`src/rtl/tlc5955_ctrl_loader_if.sv`:
```
// Handshake and serial-pin bundle for the TLC5955 control-latch loader.
// The loader drives the shared SCLK/SDO/LAT pins plus busy/initDone; the requester drives req.
interface tlc5955_ctrl_loader_if;
    logic req;
    logic SCLK;
    logic SDO;
    logic LAT;
    logic busy;
    logic initDone;

    modport master (
        output req,
        input  SCLK,
        input  SDO,
        input  LAT,
        input  busy,
        input  initDone
    );

    modport slave (
        input  req,
        output SCLK,
        output SDO,
        output LAT,
        output busy,
        output initDone
    );
endinterface

```
`src/rtl/tlc5955_ctrl_loader.sv`:
```
// Loads the TLC5955 control latch (FC/BC/MC/DC) into a daisy chain, PASSES times per request.
// Optional macro TLC5955_DC_PER_CH_EN replaces the global dc input with a writable 48x7 DC table.
module tlc5955_ctrl_loader #(
    parameter int NUM_TLC5955 = 1,
    parameter int PASSES      = 2,
    parameter int AUTO_INIT   = 1
) (
    input  logic                  spiClk,
    input  logic                  nReset,
    tlc5955_ctrl_loader_if.slave  bus,
    input  logic [4:0]            fc,
    input  logic [6:0]            bc_r,
    input  logic [6:0]            bc_g,
    input  logic [6:0]            bc_b,
    input  logic [8:0]            mc,
    input  logic [6:0]            dc
`ifdef TLC5955_DC_PER_CH_EN
    ,
    input  logic                  dc_we,
    input  logic [5:0]            dc_addr,
    input  logic [6:0]            dc_wdata
`endif
);

    localparam int FRAME_BITS = 769;
    localparam int DC_BITS    = 336;
    localparam int BIT_W      = $clog2(FRAME_BITS);
    localparam int DEV_W      = (NUM_TLC5955 > 1) ? $clog2(NUM_TLC5955) : 1;
    localparam int PASS_W     = (PASSES > 1) ? $clog2(PASSES) : 1;

    localparam logic [BIT_W-1:0]  BIT_LAST  = BIT_W'(FRAME_BITS - 1);
    localparam logic [DEV_W-1:0]  DEV_LAST  = DEV_W'(NUM_TLC5955 - 1);
    localparam logic [PASS_W-1:0] PASS_LAST = PASS_W'(PASSES - 1);

    typedef enum logic [2:0] {
        ST_IDLE  = 3'd0,
        ST_LOAD  = 3'd1,
        ST_SH_LO = 3'd2,
        ST_SH_HI = 3'd3,
        ST_LATCH = 3'd4,
        ST_GAP   = 3'd5,
        ST_DONE  = 3'd6
    } state_t;

    // Frame bit at index idx (768 = first bit on the wire); the frame is never stored.
    function automatic logic frame_bit(
        input logic [BIT_W-1:0]   idx,
        input logic [4:0]         f,
        input logic [20:0]        bc,
        input logic [8:0]         m,
        input logic [DC_BITS-1:0] d
    );
        logic [FRAME_BITS-1:0] frame;
        frame = {1'b1, 8'h96, 389'd0, f, bc, m, d};
        return frame[idx];
    endfunction

    state_t              state_r, state_nx;
    logic [BIT_W-1:0]    bit_cnt_r, bit_cnt_nx;
    logic [DEV_W-1:0]    dev_cnt_r, dev_cnt_nx;
    logic [PASS_W-1:0]   pass_cnt_r, pass_cnt_nx;
    logic                lat_cnt_r, lat_cnt_nx;
    logic                auto_pend_r;
    logic                accept_s;

    logic [4:0]          fc_snap_r;
    logic [20:0]         bc_snap_r;
    logic [8:0]          mc_snap_r;
    logic [DC_BITS-1:0]  dc_snap_r;
    logic [DC_BITS-1:0]  dc_src_s;
    logic                frame_bit_s;

    logic                sclk_r;
    logic                sdo_r;
    logic                lat_r;
    logic                busy_r;
    logic                init_done_r;

`ifdef TLC5955_DC_PER_CH_EN
    logic [DC_BITS-1:0]  dc_tab_r;
    logic [8:0]          dc_base_s;
    logic                unused_dc_s;

    assign dc_base_s   = {3'b000, dc_addr} * 9'd7;
    assign unused_dc_s = ^dc;
    assign dc_src_s    = dc_tab_r;

    // Per-channel DC table; channel k lives at bits [7k+6:7k], out-of-range addresses dropped.
    always_ff @(posedge spiClk) begin
        if (!nReset) begin
            dc_tab_r <= {48{7'd127}};
        end else if (dc_we && (dc_addr < 6'd48)) begin
            dc_tab_r[dc_base_s +: 7] <= dc_wdata;
        end
    end
`else
    assign dc_src_s = {48{dc}};
`endif

    // State, counters and the pending auto-init request.
    always_ff @(posedge spiClk) begin
        if (!nReset) begin
            state_r     <= ST_IDLE;
            bit_cnt_r   <= {BIT_W{1'b0}};
            dev_cnt_r   <= {DEV_W{1'b0}};
            pass_cnt_r  <= {PASS_W{1'b0}};
            lat_cnt_r   <= 1'b0;
            auto_pend_r <= (AUTO_INIT != 0);
        end else begin
            state_r     <= state_nx;
            bit_cnt_r   <= bit_cnt_nx;
            dev_cnt_r   <= dev_cnt_nx;
            pass_cnt_r  <= pass_cnt_nx;
            lat_cnt_r   <= lat_cnt_nx;
            auto_pend_r <= auto_pend_r & ~accept_s;
        end
    end

    // Next-state and counter sequencing.
    always_comb begin
        state_nx    = state_r;
        bit_cnt_nx  = bit_cnt_r;
        dev_cnt_nx  = dev_cnt_r;
        pass_cnt_nx = pass_cnt_r;
        lat_cnt_nx  = lat_cnt_r;
        accept_s    = 1'b0;
        case (state_r)
            ST_IDLE, ST_DONE: begin
                if (bus.req || auto_pend_r) begin
                    accept_s    = 1'b1;
                    pass_cnt_nx = {PASS_W{1'b0}};
                    state_nx    = ST_LOAD;
                end else begin
                    state_nx = state_r;
                end
            end
            ST_LOAD: begin
                bit_cnt_nx = {BIT_W{1'b0}};
                dev_cnt_nx = {DEV_W{1'b0}};
                state_nx   = ST_SH_LO;
            end
            ST_SH_LO: begin
                state_nx = ST_SH_HI;
            end
            ST_SH_HI: begin
                if (bit_cnt_r == BIT_LAST) begin
                    bit_cnt_nx = {BIT_W{1'b0}};
                    if (dev_cnt_r == DEV_LAST) begin
                        lat_cnt_nx = 1'b0;
                        state_nx   = ST_LATCH;
                    end else begin
                        dev_cnt_nx = dev_cnt_r + {{(DEV_W-1){1'b0}}, 1'b1};
                        state_nx   = ST_SH_LO;
                    end
                end else begin
                    bit_cnt_nx = bit_cnt_r + {{(BIT_W-1){1'b0}}, 1'b1};
                    state_nx   = ST_SH_LO;
                end
            end
            ST_LATCH: begin
                // Two LAT cycles keep the strobe >= 30 ns up to 66 MHz.
                if (lat_cnt_r) begin
                    state_nx = ST_GAP;
                end else begin
                    lat_cnt_nx = 1'b1;
                    state_nx   = ST_LATCH;
                end
            end
            ST_GAP: begin
                if (pass_cnt_r == PASS_LAST) begin
                    state_nx = ST_DONE;
                end else begin
                    pass_cnt_nx = pass_cnt_r + {{(PASS_W-1){1'b0}}, 1'b1};
                    state_nx    = ST_LOAD;
                end
            end
            default: begin
                state_nx = ST_IDLE;
            end
        endcase
    end

    // Config snapshot, frozen for the whole request once accepted.
    always_ff @(posedge spiClk) begin
        if (!nReset) begin
            fc_snap_r <= 5'd0;
            bc_snap_r <= 21'd0;
            mc_snap_r <= 9'd0;
            dc_snap_r <= {DC_BITS{1'b0}};
        end else if (accept_s) begin
            fc_snap_r <= fc;
            bc_snap_r <= {bc_b, bc_g, bc_r};
            mc_snap_r <= mc;
            dc_snap_r <= dc_src_s;
        end
    end

    // Bit for the upcoming SH_LO phase, using the counter value that phase will see.
    assign frame_bit_s = frame_bit(BIT_LAST - bit_cnt_nx, fc_snap_r, bc_snap_r, mc_snap_r, dc_snap_r);

    // Pin and status registers, decoded from the next state so they line up with it.
    always_ff @(posedge spiClk) begin
        if (!nReset) begin
            sclk_r      <= 1'b0;
            sdo_r       <= 1'b0;
            lat_r       <= 1'b0;
            busy_r      <= 1'b0;
            init_done_r <= 1'b0;
        end else begin
            sclk_r      <= (state_nx == ST_SH_HI);
            lat_r       <= (state_nx == ST_LATCH);
            busy_r      <= (state_nx != ST_IDLE) && (state_nx != ST_DONE);
            init_done_r <= init_done_r | (state_nx == ST_DONE);
            case (state_nx)
                ST_SH_LO: sdo_r <= frame_bit_s;
                ST_SH_HI: sdo_r <= sdo_r;
                default:  sdo_r <= 1'b0;
            endcase
        end
    end

    assign bus.SCLK     = sclk_r;
    assign bus.SDO      = sdo_r;
    assign bus.LAT      = lat_r;
    assign bus.busy     = busy_r;
    assign bus.initDone = init_done_r;

endmodule

```
`src/flat_wrapper.sv`:
```
// flat-port wrapper written by rule: the top's interface ports become plain ports
module tlc5955_ctrl_loader_flat 
#(
    parameter int NUM_TLC5955 = 1,
    parameter int PASSES      = 2,
    parameter int AUTO_INIT   = 1
)
  (spiClk, nReset, fc, bc_r, bc_g, bc_b, mc, dc, bus_req, bus_SCLK, bus_SDO, bus_LAT, bus_busy, bus_initDone);
  tlc5955_ctrl_loader_if bus_i ();
  input  logic spiClk;
  input  logic nReset;
  input  logic [4:0] fc;
  input  logic [6:0] bc_r;
  input  logic [6:0] bc_g;
  input  logic [6:0] bc_b;
  input  logic [8:0] mc;
  input  logic [6:0] dc;
  input wire logic [$bits(bus_i.req)-1:0] bus_req;
  output wire logic [$bits(bus_i.SCLK)-1:0] bus_SCLK;
  output wire logic [$bits(bus_i.SDO)-1:0] bus_SDO;
  output wire logic [$bits(bus_i.LAT)-1:0] bus_LAT;
  output wire logic [$bits(bus_i.busy)-1:0] bus_busy;
  output wire logic [$bits(bus_i.initDone)-1:0] bus_initDone;
  assign bus_i.req = bus_req;
  assign bus_SCLK = bus_i.SCLK;
  assign bus_SDO = bus_i.SDO;
  assign bus_LAT = bus_i.LAT;
  assign bus_busy = bus_i.busy;
  assign bus_initDone = bus_i.initDone;
  tlc5955_ctrl_loader #(.NUM_TLC5955(NUM_TLC5955), .PASSES(PASSES), .AUTO_INIT(AUTO_INIT)) u_core (.spiClk(spiClk), .nReset(nReset), .bus(bus_i), .fc(fc), .bc_r(bc_r), .bc_g(bc_g), .bc_b(bc_b), .mc(mc), .dc(dc));
endmodule
```
`config.mk`:
```
export PLATFORM = ihp-sg13g2
export DESIGN_NAME = tlc5955_ctrl_loader_flat
export DESIGN_NICKNAME = d
export VERILOG_FILES = /design/src/rtl/tlc5955_ctrl_loader_if.sv /design/src/rtl/tlc5955_ctrl_loader.sv /design/src/flat_wrapper.sv
export SDC_FILE = /design/constraint.sdc
export NUM_CORES = 1
export LEC_CHECK = 0
export CORE_MARGIN = 24
export CORE_UTILIZATION = 33
export CTS_BUF_LIST = sg13g2_buf_4
export CTS_CLUSTER_DIAMETER = 80
export CTS_CLUSTER_SIZE = 6
export DETAILED_ROUTE_END_ITERATION = 12
export DONT_BUFFER_PORTS = 1
export REMOVE_ABC_BUFFERS = 1
export SYNTH_ARGS = -nofsm -noshare
export SYNTH_HDL_FRONTEND = slang
export SYNTH_SLANG_ARGS = --single-unit
```
`constraint.sdc`:
```
create_clock -name spiClk -period 2.45 [get_ports spiClk]
set_clock_uncertainty 0.05 [all_clocks]
set_input_delay 0.3675 -clock spiClk [delete_from_list [all_inputs] [get_ports spiClk]]
set_output_delay 0.3675 -clock spiClk [all_outputs]
set_load 0.02 [all_outputs]
```
## After elaboration in Yosys (flattened, before gate mapping)

Cells that the tools add are included.

| operators by class | value |
|---|---|
| equal/unequal tests | 15 |
| muxes and demuxes | 22 |
| bitwise logic cells | 3 |
| add/sub/neg operators | 4 |
| order comparisons | 1 |
| reduce and logical (&&, ||, !) cells | 11 |

Operators with widths:

| operator | count |
|---|---|
| one-hot mux 10 bit (2 select lines) | 1 |
| one-hot mux 3 bit (6 select lines) | 1 |
| equality test 3 bit (second input constant) | 5 |
| equality test 3 x 2 -> 1 bit (second input constant) | 4 |
| two-way mux 3 bit | 4 |
| less-than comparator 10 x 11 -> 1 bit (second input constant) | 1 |
| adder 10 x 1 -> 10 bit (second input constant) | 1 |
| binary-select mux 1 bit (select 10 bit) | 1 |
| equality test 10 bit (second input constant) | 1 |
| two-way mux 1 bit | 10 |
| two-way mux 10 bit | 1 |
| subtractor 10 bit (first input constant) | 1 |
| one-hot mux 1 bit (2 select lines) | 4 |
| nonzero test 2 bit | 3 |
| inequality test 2 x 1 -> 1 bit (second input constant) | 2 |
| AND reduction 2 bit | 2 |
| equality test 3 x 1 -> 1 bit (second input constant) | 1 |
| logical NOT 3 bit | 1 |
| inequality test 3 bit (second input constant) | 1 |
| AND reduction 3 bit | 1 |
| nonzero test 3 bit | 1 |
| adder 1 bit (second input constant) | 2 |
| inequality test 2 bit (second input constant) | 1 |
| OR reduction 2 bit | 1 |
| other kinds (5) | 5 |

| storage, ports and cells | value |
|---|---|
| output and inout port bits | 5 |
| register bits | 393 |

## Logic depth before layout (Yosys ltp)

Gate-level depths: netlist (run 1).

| logic depth | value |
|---|---|
| depth in word-level cells | 7 |
| depth in mapped cells | 15 |

## Worst setup path after synthesis (run 1)

OpenSTA, ideal clock, no wires.

| timing | value |
|---|---|
| path kind | flip-flop to flip-flop |
| start point | register u_core.bit_cnt_r[0] |
| end point | register u_core.sdo_r, in the netlist u_core.bus.SDO |
| slack | 428 ps |
| library setup time | 127 ps |
| stages on the path, launching flop included | 14 |
| required time | 2,273 ps |
| data arrival time | 1,845 ps |
| path through | dfrbpq_1 buf_16 nor4_2 nand4_1 nand2_1 buf_4 mux4_1 mux2_1 mux2_2 a21o_1 a21o_1 a221oi_1 or3_1 a22oi_1 |

| between the ends | value |
|---|---|
| cells in the longest elaborated chain, start to end | 7 |

Ends and longest elaborated chain:

| what | RTL line | source |
|---|---|---|
| start, declared | tlc5955_ctrl_loader.sv:59 | `logic [BIT_W-1:0] bit_cnt_r, bit_cnt_nx;` |
| start signal, assigned | tlc5955_ctrl_loader.sv:104 | `bit_cnt_r <= {BIT_W{1'b0}};` |
| start signal, assigned | tlc5955_ctrl_loader.sv:111 | `bit_cnt_r <= bit_cnt_nx;` |
| adder 10 x 1 -> 10 bit or equality test 10 bit (tied branches) | tlc5955_ctrl_loader.sv:156, tlc5955_ctrl_loader.sv:146 |  |
| two-way mux 10 bit | tlc5955_ctrl_loader.sv:146 | `if (bit_cnt_r == BIT_LAST) begin` |
| one-hot mux 10 bit (2 select lines) | tlc5955_ctrl_loader.sv:127 | `case (state_r)` |
| subtractor 10 bit | tlc5955_ctrl_loader.sv:199 | `assign frame_bit_s = frame_bit(BIT_LAST - bit_cnt_nx, fc_snap_r, bc_snap_r, mc_snap_r, dc_snap_r);` |
| binary-select mux 1 bit (select 10 bit) | tlc5955_ctrl_loader.sv:55 | `return frame[idx];` |
| two-way mux 1 bit (not written as such) | tlc5955_ctrl_loader.sv:55 |  |
| one-hot mux 1 bit (2 select lines) | tlc5955_ctrl_loader.sv:214 | `case (state_nx)` |
| end signal, assigned | tlc5955_ctrl_loader.sv:215 | `ST_SH_LO: sdo_r <= frame_bit_s;` |
| end signal, assigned | tlc5955_ctrl_loader.sv:216 | `ST_SH_HI: sdo_r <= sdo_r;` |
| end, declared | tlc5955_ctrl_loader.sv:74 | `logic sdo_r;` |

Parallel ways exist; a longest one is shown, timed or not. The select of a mux whose other input is x is not followed.
A chain may end at the register's enable or synchronous reset.

## Worst setup path in the final report (run 1)

Ends and elaborated chain as after synthesis.

==> metrics, run 1 <==
Worst Slack Setup Final 0.1930 ns; die footprint between 40000 and 50000 um2; Clock Tree Buf Depth 2; Max-slew headroom a little under 90%; WP data required 2.58 ns; GR Overflow Total 0; most common flop cell mapped by yosys dfrbpq_1; total Metal4 wirelength after detailed routing 242 um; WL final around 15000 um; critical path launch point type flip-flop; Worst Max-Slew Pin Slew 0.3000 ns; n_diodes 0; maximum number of pins on one net before global-route repair 17; drt via density 5.945; nets between 600 and 700; Post-DP HPWL 11870 um; Num CTS Buffers 17; Tot Pwr 0.002527 W; post-CTS resize count 0; pre-CTS WS ~0.22 ns; Pre-Repair DR Iteration Count 4; Worst-Skew Late Latency 0.30 ns; WL Metal2 7761 um; final period utilization 92.12%; CP Capture Type flip-flop; Distinct cells, synth 36; layout cell share with drive strength beyond 1 4.679%; Post-Syn Instances 482; first-pass GRT wire length 23120 um; I/O Buffers 0; DR WL Metal3 6632 um; Initial DRC Count 144; DRC Markers 0; sequential cell area fraction in the yosys report 40.07%; GP Congestion about 0.48; Reg-to-Reg End u_core.bus.SDO; final slew viol count 0; starting density of the core 34.23%; number of global-route vias before repair roughly 3700; unrepaired setup endpoints after global routing false; CTS tree done; Die Wd 200.8 um; Cells on Worst Hold Path 1; status finished, violations left; CTS Root Cell buf_4; failing checks fanout limit; TAP cells 0; Post-CTS Setup Bufs 0; Worst R2R Start u_core.bit_cnt_r[0]; worst path arrival time 2.39 ns; R2R setup slack just under 0.2 ns; Clock transition at path regs 0.05 ns; Rows 39; max-fanout violation count 1; DIE HEIGHT 200.8 um; Hold Path Class in2reg; min Tclk post-route 2.257 ns; max cap viols 0; Antenna Violating Nets Remaining 0; vias post-DR about 3400; Core Util, Final between 30% and 40%; Peak VDD IR 0.005507 V; Cell Area, Synth 7702 um2; wire per inst between 20 and 30 um; leakage 905.5 nW; H-tree depth 4; endpoints failing setup 0; Sink Count 63; f_max approximately 0.44 GHz; initial antenna violation count 0; Fin. Hold Viols 0; Syn Area/Cell ~16 um2; Hold-fix buffers, CTS 0; CP Class reg2reg; GR Util All Layers 5.078%; crit path max fanout 8; R2R cell count 12; setup TNS 0 ns; core area 22500 um2; area grow syn2layout 8.433%; Hold Crit Start nReset; end of the worst hold path u_core.auto_pend_r; pwr dens roughly 300 nW/um2; YS warnings 1; register bit count reported by yosys 63; IO Count 50
[critical path, stage by stage, from the launching register on]
cell,delay [ns]
dfrbpq_1,0.26
nor4_2,0.22
and4_1,0.23
a21oi_1,0.08
buf_1,0.15
nor3_2,0.16
xnor2_1,0.19
mux4_1,0.30
mux2_1,0.15
mux2_1,0.12
nor3_1,0.08
or3_1,0.11
a22oi_1,0.04
[report_power, final]
group          switching (W)  internal (W)
sequential         0.0000416       0.00150
combinational       0.000259      0.000223
clock               0.000245      0.000253
[state kept, by name, summed over array words and instances, names as in the netlist, 3 cells and up]
name              count
u_core.bc_snap_r     21
u_core.bit_cnt_r     10
u_core.mc_snap_r      9
u_core.dc_snap_r      7
u_core.fc_snap_r      5
u_core.state_r        3
[cell usage after synthesis, types with 2 or more instances]
master    count  share of area [%]
and3_1        2               0.33
or4_1         2               0.38
buf_16        2                1.2
buf_8         2               0.61
or3_1         3               0.49
a221oi_1      5               0.94
buf_1        22                2.1
xor2_1        3               0.57
nand2_1     109                 10
a21oi_1      53                6.2
buf_2         9                1.1
and2_1       11                1.3
buf_4         7                1.3
inv_1        13               0.92
a22oi_1       8                1.1
nor4_2        2               0.57
nor2_1       28                2.6
nor3_1       11                1.3
mux2_1       24                5.7
mux4_1       19                9.4
xnor2_1       9                1.7
a21o_1        5               0.82
nor2b_1       8               0.94
dfrbpq_1     63                 40
o21ai_1      21                2.5
nand3_1      12                1.4
nand4_1       5               0.71
and4_1        4               0.75
nand2b_1     10                1.2
nor4_1        4               0.57
[area by class of cell]
class / instances / area [um2]
Tie cell: 63 / 457.2
Clock buffer: 17 / 246.8
Clock inverter: 1 / 5.443
Inverter: 13 / 70.76
Multi-Input combinational cell: 363 / 4057
Sequential cell: 63 / 3086
Fill cell: 1476 / 14150
Timing Repair Buffer: 57 / 428.2
[layer usage]
layer,vias up,track usage [%],part of all wire [%]
Metal5,-,0,0
Metal2,1526,12.14,53
Metal3,36,8.542,45
Metal1,1868,-,-
Metal4,0,0,1.7
[layout by cell type, fill, tap and decap left out]
master | Yosys | routed
buf_1 | 22 | 52
nand3_1 | 12 | 12
or3_1 | 3 | 3
nor3_1 | 11 | 11
tiehi | 1 | 63
nor3_2 | 1 | 1
nand2b_1 | 10 | 10
xnor2_1 | 9 | 9
and3_1 | 2 | 2
or4_1 | 2 | 2
a21o_1 | 5 | 5
buf_4 | 7 | 18
a221oi_1 | 5 | 5
buf_2 | 9 | 4
nor2b_1 | 8 | 8
o21ai_1 | 21 | 21
nor2_1 | 28 | 28
mux2_2 | 1 | 1
mux4_1 | 19 | 19
nand4_1 | 5 | 5
dfrbpq_1 | 63 | 63
nand3b_1 | 1 | 1
and2_1 | 11 | 11
inv_1 | 13 | 14
mux2_1 | 24 | 24
nor4_1 | 4 | 4
nor4_2 | 2 | 2
a22oi_1 | 8 | 8
xor2_1 | 3 | 3
nor2b_2 | 1 | 1
nand2_1 | 109 | 109
a21oi_1 | 53 | 53
and4_1 | 4 | 4
or2_1 | 1 | 1
[per-stage QoR]
step	instances	hold slack, ns	cell area, um2
after detailed placement	559	0.2386	8099
after global routing	577	0.05932	8352
after CTS	577	0.07954	8352
final	577	0.09136	8352
after global placement	559	0.2373	8099
after floorplan	502	0.2251	7671
[cells by family (layout without fill, tap and decap cells)]
family / Yosys count / count (layout) / synth area share [%]
and+or+nand+nor: 215 / 215 / 23.49
AOI/OAI and AO/OA: 92 / 92 / 11.61
DFF: 63 / 63 / 40.07
buffers and inverters: 55 / 88 / 7.162
muxes: 44 / 44 / 15.31
xor gates and xnor gates: 12 / 12 / 2.262
other: 1 / 63 / 0.09423
[how the worst max path moves through the flow]
stage	startpoint	to	slack (ns)	depth (start not counted)
after floorplan	u_core.state_r[1]	u_core.bus.SDO	-0.38	10
after global placement	u_core.state_r[0]	u_core.bus.SDO	0.21	12
after detailed placement	u_core.bit_cnt_r[0]	u_core.bus.SDO	0.22	12
after CTS	u_core.state_r[0]	u_core.bus.SDO	0.22	12
after global routing	u_core.bit_cnt_r[0]	u_core.bus.SDO	0.02	13
final	u_core.bit_cnt_r[0]	u_core.bus.SDO	0.19	12
(Power assumes the default switching activity.)
==> run 2: changes to the inputs <==
--- a/config.mk
+++ b/config.mk
@@ -12,6 +12,7 @@
 export CTS_CLUSTER_SIZE = 6
 export DETAILED_ROUTE_END_ITERATION = 12
 export DONT_BUFFER_PORTS = 1
+export RECOVER_POWER = 100
 export REMOVE_ABC_BUFFERS = 1
 export SYNTH_ARGS = -nofsm -noshare
 export SYNTH_HDL_FRONTEND = slang
==> run 2 against run 1 <==
  * The run still ends with fanout limit unresolved
  * Critical path depth unchanged
  * Register-to-register slack is essentially flat
  * Cell count did not move
  * Fmax rose by 0.15%
  * Cell area shrank 0.13%
  * First-iteration DRC count increased by 4.2%
  * Clock power hardly changed
  * Highest routed layer unchanged
==> metrics, run 2 (same netlist as run 1, synthesis figures left out) <==
cell family with most CP delay simple AND/OR/NAND/NOR gates; Clock Tree Buf Depth 2 (unchanged); CP most frequent cell mux2_1; Placed Cells incl. Taps 559 (unchanged); setup TNS 0 ns (unchanged); Core Util, Final 37.07% (-0.048 points); Reg area 3086 um2 (unchanged); commonest non-fill, non-tap cell in the layout nand2_1; IO Count 50 (unchanged); starting density of the core 34.23% (unchanged); drt via density 5.943 (about the same); Most flops, register u_core.bc_snap_r; Fin. Hold Viols 0 (unchanged); slowest stage delay, CP 0.29 ns (about the same); WL Metal2 7825 um (+0.82%); Hold-fix buffers, CTS 0 (unchanged); GR Util All Layers 5.078% (unchanged); DIE HEIGHT 200.8 um (unchanged); f_max 0.4437 GHz (+0.15%); min Tclk post-route 2.254 ns (-0.003383 ns); Hold Path Class in2reg; final period utilization 91.98% (-0.14 points); Top Metal Used Metal4; maximum number of pins on one net before global-route repair 17 (unchanged); Peak VDD IR 0.005493 V (-0.26%); wire per inst 25.39 um (about the same); Max-slew headroom 88.03% (about the same); pwr dens 302.8 nW/um2 (about the same); Clock transition at path regs 0.05 ns (about the same); layout cell share with drive strength beyond 1 4.159% (-0.52 points); area grow syn2layout 8.292%; Initial DRC Count 150 (+4.2%); slowest CP cell mux4_1; Post-CTS Setup Bufs 0 (unchanged); WL final 14650 um (about the same); I/O Buffers 0 (unchanged); Pre-Repair DR Iteration Count 4 (unchanged); Fillers 1476 (unchanged); WP buf/inv 1 (unchanged); most frequent cells in the layout 109 x nand2_1, 63 x dfrbpq_1, 63 x tiehi; TAP cells 0 (unchanged); H-tree depth 4 (unchanged); max reg flops 21 (unchanged); crit path max fanout 8 (unchanged); max-fanout violation count 1 (unchanged); Post-DP HPWL 11870 um (unchanged); CP Capture Type flip-flop; Worst-Skew Late Latency 0.30 ns (about the same); nets 623 (unchanged); CTS Root Cell buf_4; Antenna Violating Nets Remaining 0 (unchanged); multi-input logic area 4057 um2 (unchanged); core area 22500 um2 (unchanged); Sink Count 63 (unchanged); first-pass GRT wire length 23120 um (unchanged); DR WL Metal3 6642 um (+0.15%); Die Wd 200.8 um (unchanged); fin cells 577 (unchanged); worst path arrival time 2.39 ns (about the same); GP Congestion 0.4775 (unchanged); critical-path cell list nor4_2 -> and4_1 -> a21oi_1 -> buf_1 -> nor3_2 -> xnor2_1 -> mux4_1 -> mux2_1 -> mux2_1 -> nor3_1 -> or3_1 -> a22oi_1; max cap viols 0 (unchanged); DRC Markers 0 (unchanged); Rows 39 (unchanged); endpoints failing setup 0 (unchanged); WP data required 2.58 ns (about the same); Worst Max-Slew Pin Slew 0.3001 ns (+0.00002861 ns); total Metal4 wirelength after detailed routing 183 um (-24%); GR Overflow Total 0 (unchanged); CP Class reg2reg; vias post-DR 3429 (-0.029%); initial antenna violation count 0 (unchanged); CTS tree done; post-CTS resize count 0 (unchanged); biggest regs u_core.bc_snap_r: 21 flops, u_core.bit_cnt_r: 10 flops, u_core.mc_snap_r: 9 flops; hold_ws 0.09221 ns (+0.0008510 ns); final slew viol count 0 (unchanged); Num CTS Buffers 17 (unchanged); failing checks fanout limit; status finished, violations left; unrepaired setup endpoints after global routing false; number of global-route vias before repair 3690 (unchanged); critical path launch point type flip-flop; leakage 905.9 nW (about the same); n_diodes 0 (unchanged); die footprint 40310 um2 (unchanged)
-- run 2: cell types whose count changed in the layout (fill, tap and decap cells not counted) --
cell   delta
buf_1     +3
buf_2     -2
buf_4     -1
-- run 2: final cells by class --
cell class                      instances  share of cell area, %
Multi-Input combinational cell        363                  48.64
Timing Repair Buffer                   57                  5.003
Clock buffer                           17                  2.958
Tie cell                               63                  5.482
Sequential cell                        63                  37.00
Clock inverter                          1                0.06526
Inverter                               13                 0.8484
-- run 2: final timing paths --
path,from,to,slack (ns),cells past startpoint
setup reg to reg,u_core.bit_cnt_r[0],u_core.bus.SDO,0.20,12
setup / recovery,u_core.bit_cnt_r[0],u_core.bus.SDO,0.20,12
hold reg to reg,u_core.auto_pend_r,u_core.auto_pend_r,0.25,2
hold / removal,nReset,u_core.auto_pend_r,0.09,1
-- run 2: per-stage QoR --
step	instance area, um2	setup WS (ns)	power [W]
global route	8341	0.02252	0.002647
floorplan	7671	-0.3833	0.001908
global placement	8099	0.2106	0.002031
finish	8341	0.1964	0.002525
detailed placement	8099	0.2183	0.002047
CTS	8352	0.2168	0.002545
-- run 2: power breakdown --
| part | internal (W) | total, W | switching, W |
|---|---|---|---|
| clock | 0.000253 | 0.000499 | 0.000245 |
| combinational | 0.000220 | 0.000479 | 0.000259 |
| sequential | 0.00150 | 0.00155 | 0.0000420 |
| total | 0.00198 | 0.00253 | 0.000547 |
-- run 2: worst register-to-register path: cells and delay by family, from the launching register on --
kind	cells	stage delay, ns
buffers and inverters	1	0.15
multiplexers	3	0.57
AND/OR/NAND/NOR	5	0.80
flip-flops	1	0.26
XOR/XNOR	1	0.19
AO/OA/AOI/OAI	2	0.12
-- run 2: layer usage --
layer	track usage, %	vias to the layer above
Metal1	-	1866
Metal2	12.14	1530
Metal3	8.542	33
Metal4	0	0
Metal5	0	-
==> run 3: changes to the inputs <==
==> constraint.sdc (replaced) <==
create_clock -name spiClk -period 2.7 [get_ports spiClk]
set_clock_uncertainty 0.05 [all_clocks]
set_input_delay 0.405 -clock spiClk [delete_from_list [all_inputs] [get_ports spiClk]]
set_output_delay 0.405 -clock spiClk [all_outputs]
set_load 0.02 [all_outputs]
==> run 3 against run 2 <==
  * The run still ends with fanout limit unresolved
  * Non-clock buffer count down 14
  * Clock power down 7.2%
  * Sequential power shrank 9.7%
  * Total power down 9.2%
  * Die area is the same
  * Combinational power decreased by 11%
  * Core utilization shrank 0.51 points
  * Largest power group unchanged
==> metrics, run 3 (same netlist as run 1, synthesis figures left out) <==
CP Capture Type flip-flop; initial antenna violation count 0 (unchanged); Clock Tree Buf Depth 2 (unchanged); Hold Path Class in2reg; placed instance area 7994 um2 (-1.3%); Most flops, register u_core.bc_snap_r; Die Wd 200.8 um (unchanged); Num CTS Buffers 17 (unchanged); max cap viols 0 (unchanged); I/O Buffers 0 (unchanged); Initial DRC Count 194 (+29%); CTS tree done; Tot Pwr 0.002292 W (-9.2%); GP Congestion 0.4748 (-0.57%); TAP cells 0 (unchanged); number of global-route vias before repair 3680 (-0.27%); slowest CP cell nand4_1; commonest non-fill, non-tap cell in the layout nand2_1; worst path arrival time 2.56 ns (+0.17 ns); IO Count 50 (unchanged); core area 22500 um2 (unchanged); WP buf/inv 1 (unchanged); biggest regs u_core.bc_snap_r: 21 flops, u_core.bit_cnt_r: 10 flops, u_core.mc_snap_r: 9 flops; slowest stage delay, CP 0.32 ns (+0.03 ns); final slew viol count 0 (unchanged); DIE HEIGHT 200.8 um (unchanged); layout cell share with drive strength beyond 1 3.908% (-0.25 points); status finished, violations left; max-fanout violation count 1 (unchanged); critical-path cell list nor4_1 -> nand4_1 -> nand2_1 -> buf_1 -> mux2_1 -> mux4_1 -> mux2_1 -> mux2_1 -> a221oi_1 -> or3_1 -> a22oi_1; WP data required 2.83 ns (+0.25 ns); post-CTS resize count 0 (unchanged); f_max 0.4101 GHz (-7.6%); die footprint 40310 um2 (unchanged); Hold-fix buffers, CTS 0 (unchanged); H-tree depth 4 (unchanged); Pre-Repair DR Iteration Count 4 (unchanged); Antenna Violating Nets Remaining 0 (unchanged); Max-slew headroom 84.89% (-3.1 points); leakage 915.2 nW (+1.0%); CP Class reg2reg; starting density of the core 34.23% (unchanged); maximum number of pins on one net before global-route repair 17 (unchanged); Post-CTS Setup Bufs 0 (unchanged); crit path max fanout 8 (unchanged); drt via density 6.151 (+3.5%); pwr dens 278.7 nW/um2 (-8.0%); Rows 39 (unchanged); n_diodes 0 (unchanged); Clock transition at path regs 0.05 ns (about the same); Post-DP HPWL 11760 um (-0.88%); Worst-Skew Late Latency 0.30 ns (about the same); Peak VDD IR 0.004162 V (-24%); final period utilization 90.30% (-1.7 points); wire per inst 25.94 um (+2.2%); max reg flops 21 (unchanged); hold_ws 0.1281 ns (+0.03587 ns); vias post-DR 3463 (+0.99%); first-pass GRT wire length 23440 um (+1.4%); area grow syn2layout 6.808%; CTS Root Cell buf_4; failing checks fanout limit; Fin. Hold Viols 0 (unchanged); DRC Markers 0 (unchanged); Sink Count 63 (unchanged); WL final 14600 um (-0.33%); R2R setup slack 0.26 ns (+0.07 ns); min Tclk post-route 2.438 ns (+0.1846 ns); cell family with most CP delay simple AND/OR/NAND/NOR gates; nets 609 (-2.2%); setup TNS 0 ns (unchanged); most frequent cells in the layout 109 x nand2_1, 63 x dfrbpq_1, 63 x tiehi; critical path launch point type flip-flop; CP most frequent cell mux2_1; GR Overflow Total 0 (unchanged); endpoints failing setup 0 (unchanged); final instance area 8226 um2 (-1.4%); GR Util All Layers 5.151% (+0.073 points); Worst Max-Slew Pin Slew 0.3789 ns (+0.07886 ns); unrepaired setup endpoints after global routing false
==> run 3: cell types whose count changed in the layout (fill, tap and decap cells not counted) <==
cell    change
buf_2       -1
nor4_2      -1
nor4_1      +1
buf_1      -13
==> run 3: through the flow <==
step | worst slack (ns) | cells | utilization, %
global route | 0.04935 | 563 | 36.56
floorplan | -0.1333 | 502 | -
detailed placement | 0.2882 | 545 | 35.53
finish | 0.2618 | 563 | 36.56
CTS | 0.2711 | 563 | 36.65
global placement | 0.3657 | 545 | 35.53
==> run 3: cell type report <==
class	count	area, um2
tie cells	63	457.2
inverters	13	70.76
fillers	1461	14280
clock buffers	17	246.8
multi-input cells	363	4046
repair buffers	43	313.9
flip-flops and latches	63	3086
clock inverters	1	5.443
==> run 3: worst paths after layout <==
check                             end                start  cells past startpoint
setup reg to reg       u_core.bus.SDO  u_core.bit_cnt_r[0]                     11
hold / removal     u_core.auto_pend_r               nReset                      1
setup / recovery       u_core.bus.SDO  u_core.bit_cnt_r[0]                     11
hold reg to reg   u_core.bc_snap_r[4]  u_core.bc_snap_r[4]                      2
==> run 3: power by group <==
group | switching, W | internal [W] | total, W
registers | 0.0000380 | 0.00137 | 0.00140
logic | 0.000234 | 0.000192 | 0.000426
clock network | 0.000233 | 0.000230 | 0.000463
total | 0.000505 | 0.00179 | 0.00229
==> run 3: routing by layer <==
layer | track usage, % | vias to the layer above | routed length (um)
Metal2 | 12.59 | 1573 | 7745
Metal3 | 8.447 | 50 | 6565
Metal1 | - | 1840 | -
Metal4 | 0 | 0 | 292
Metal5 | 0 | - | 0
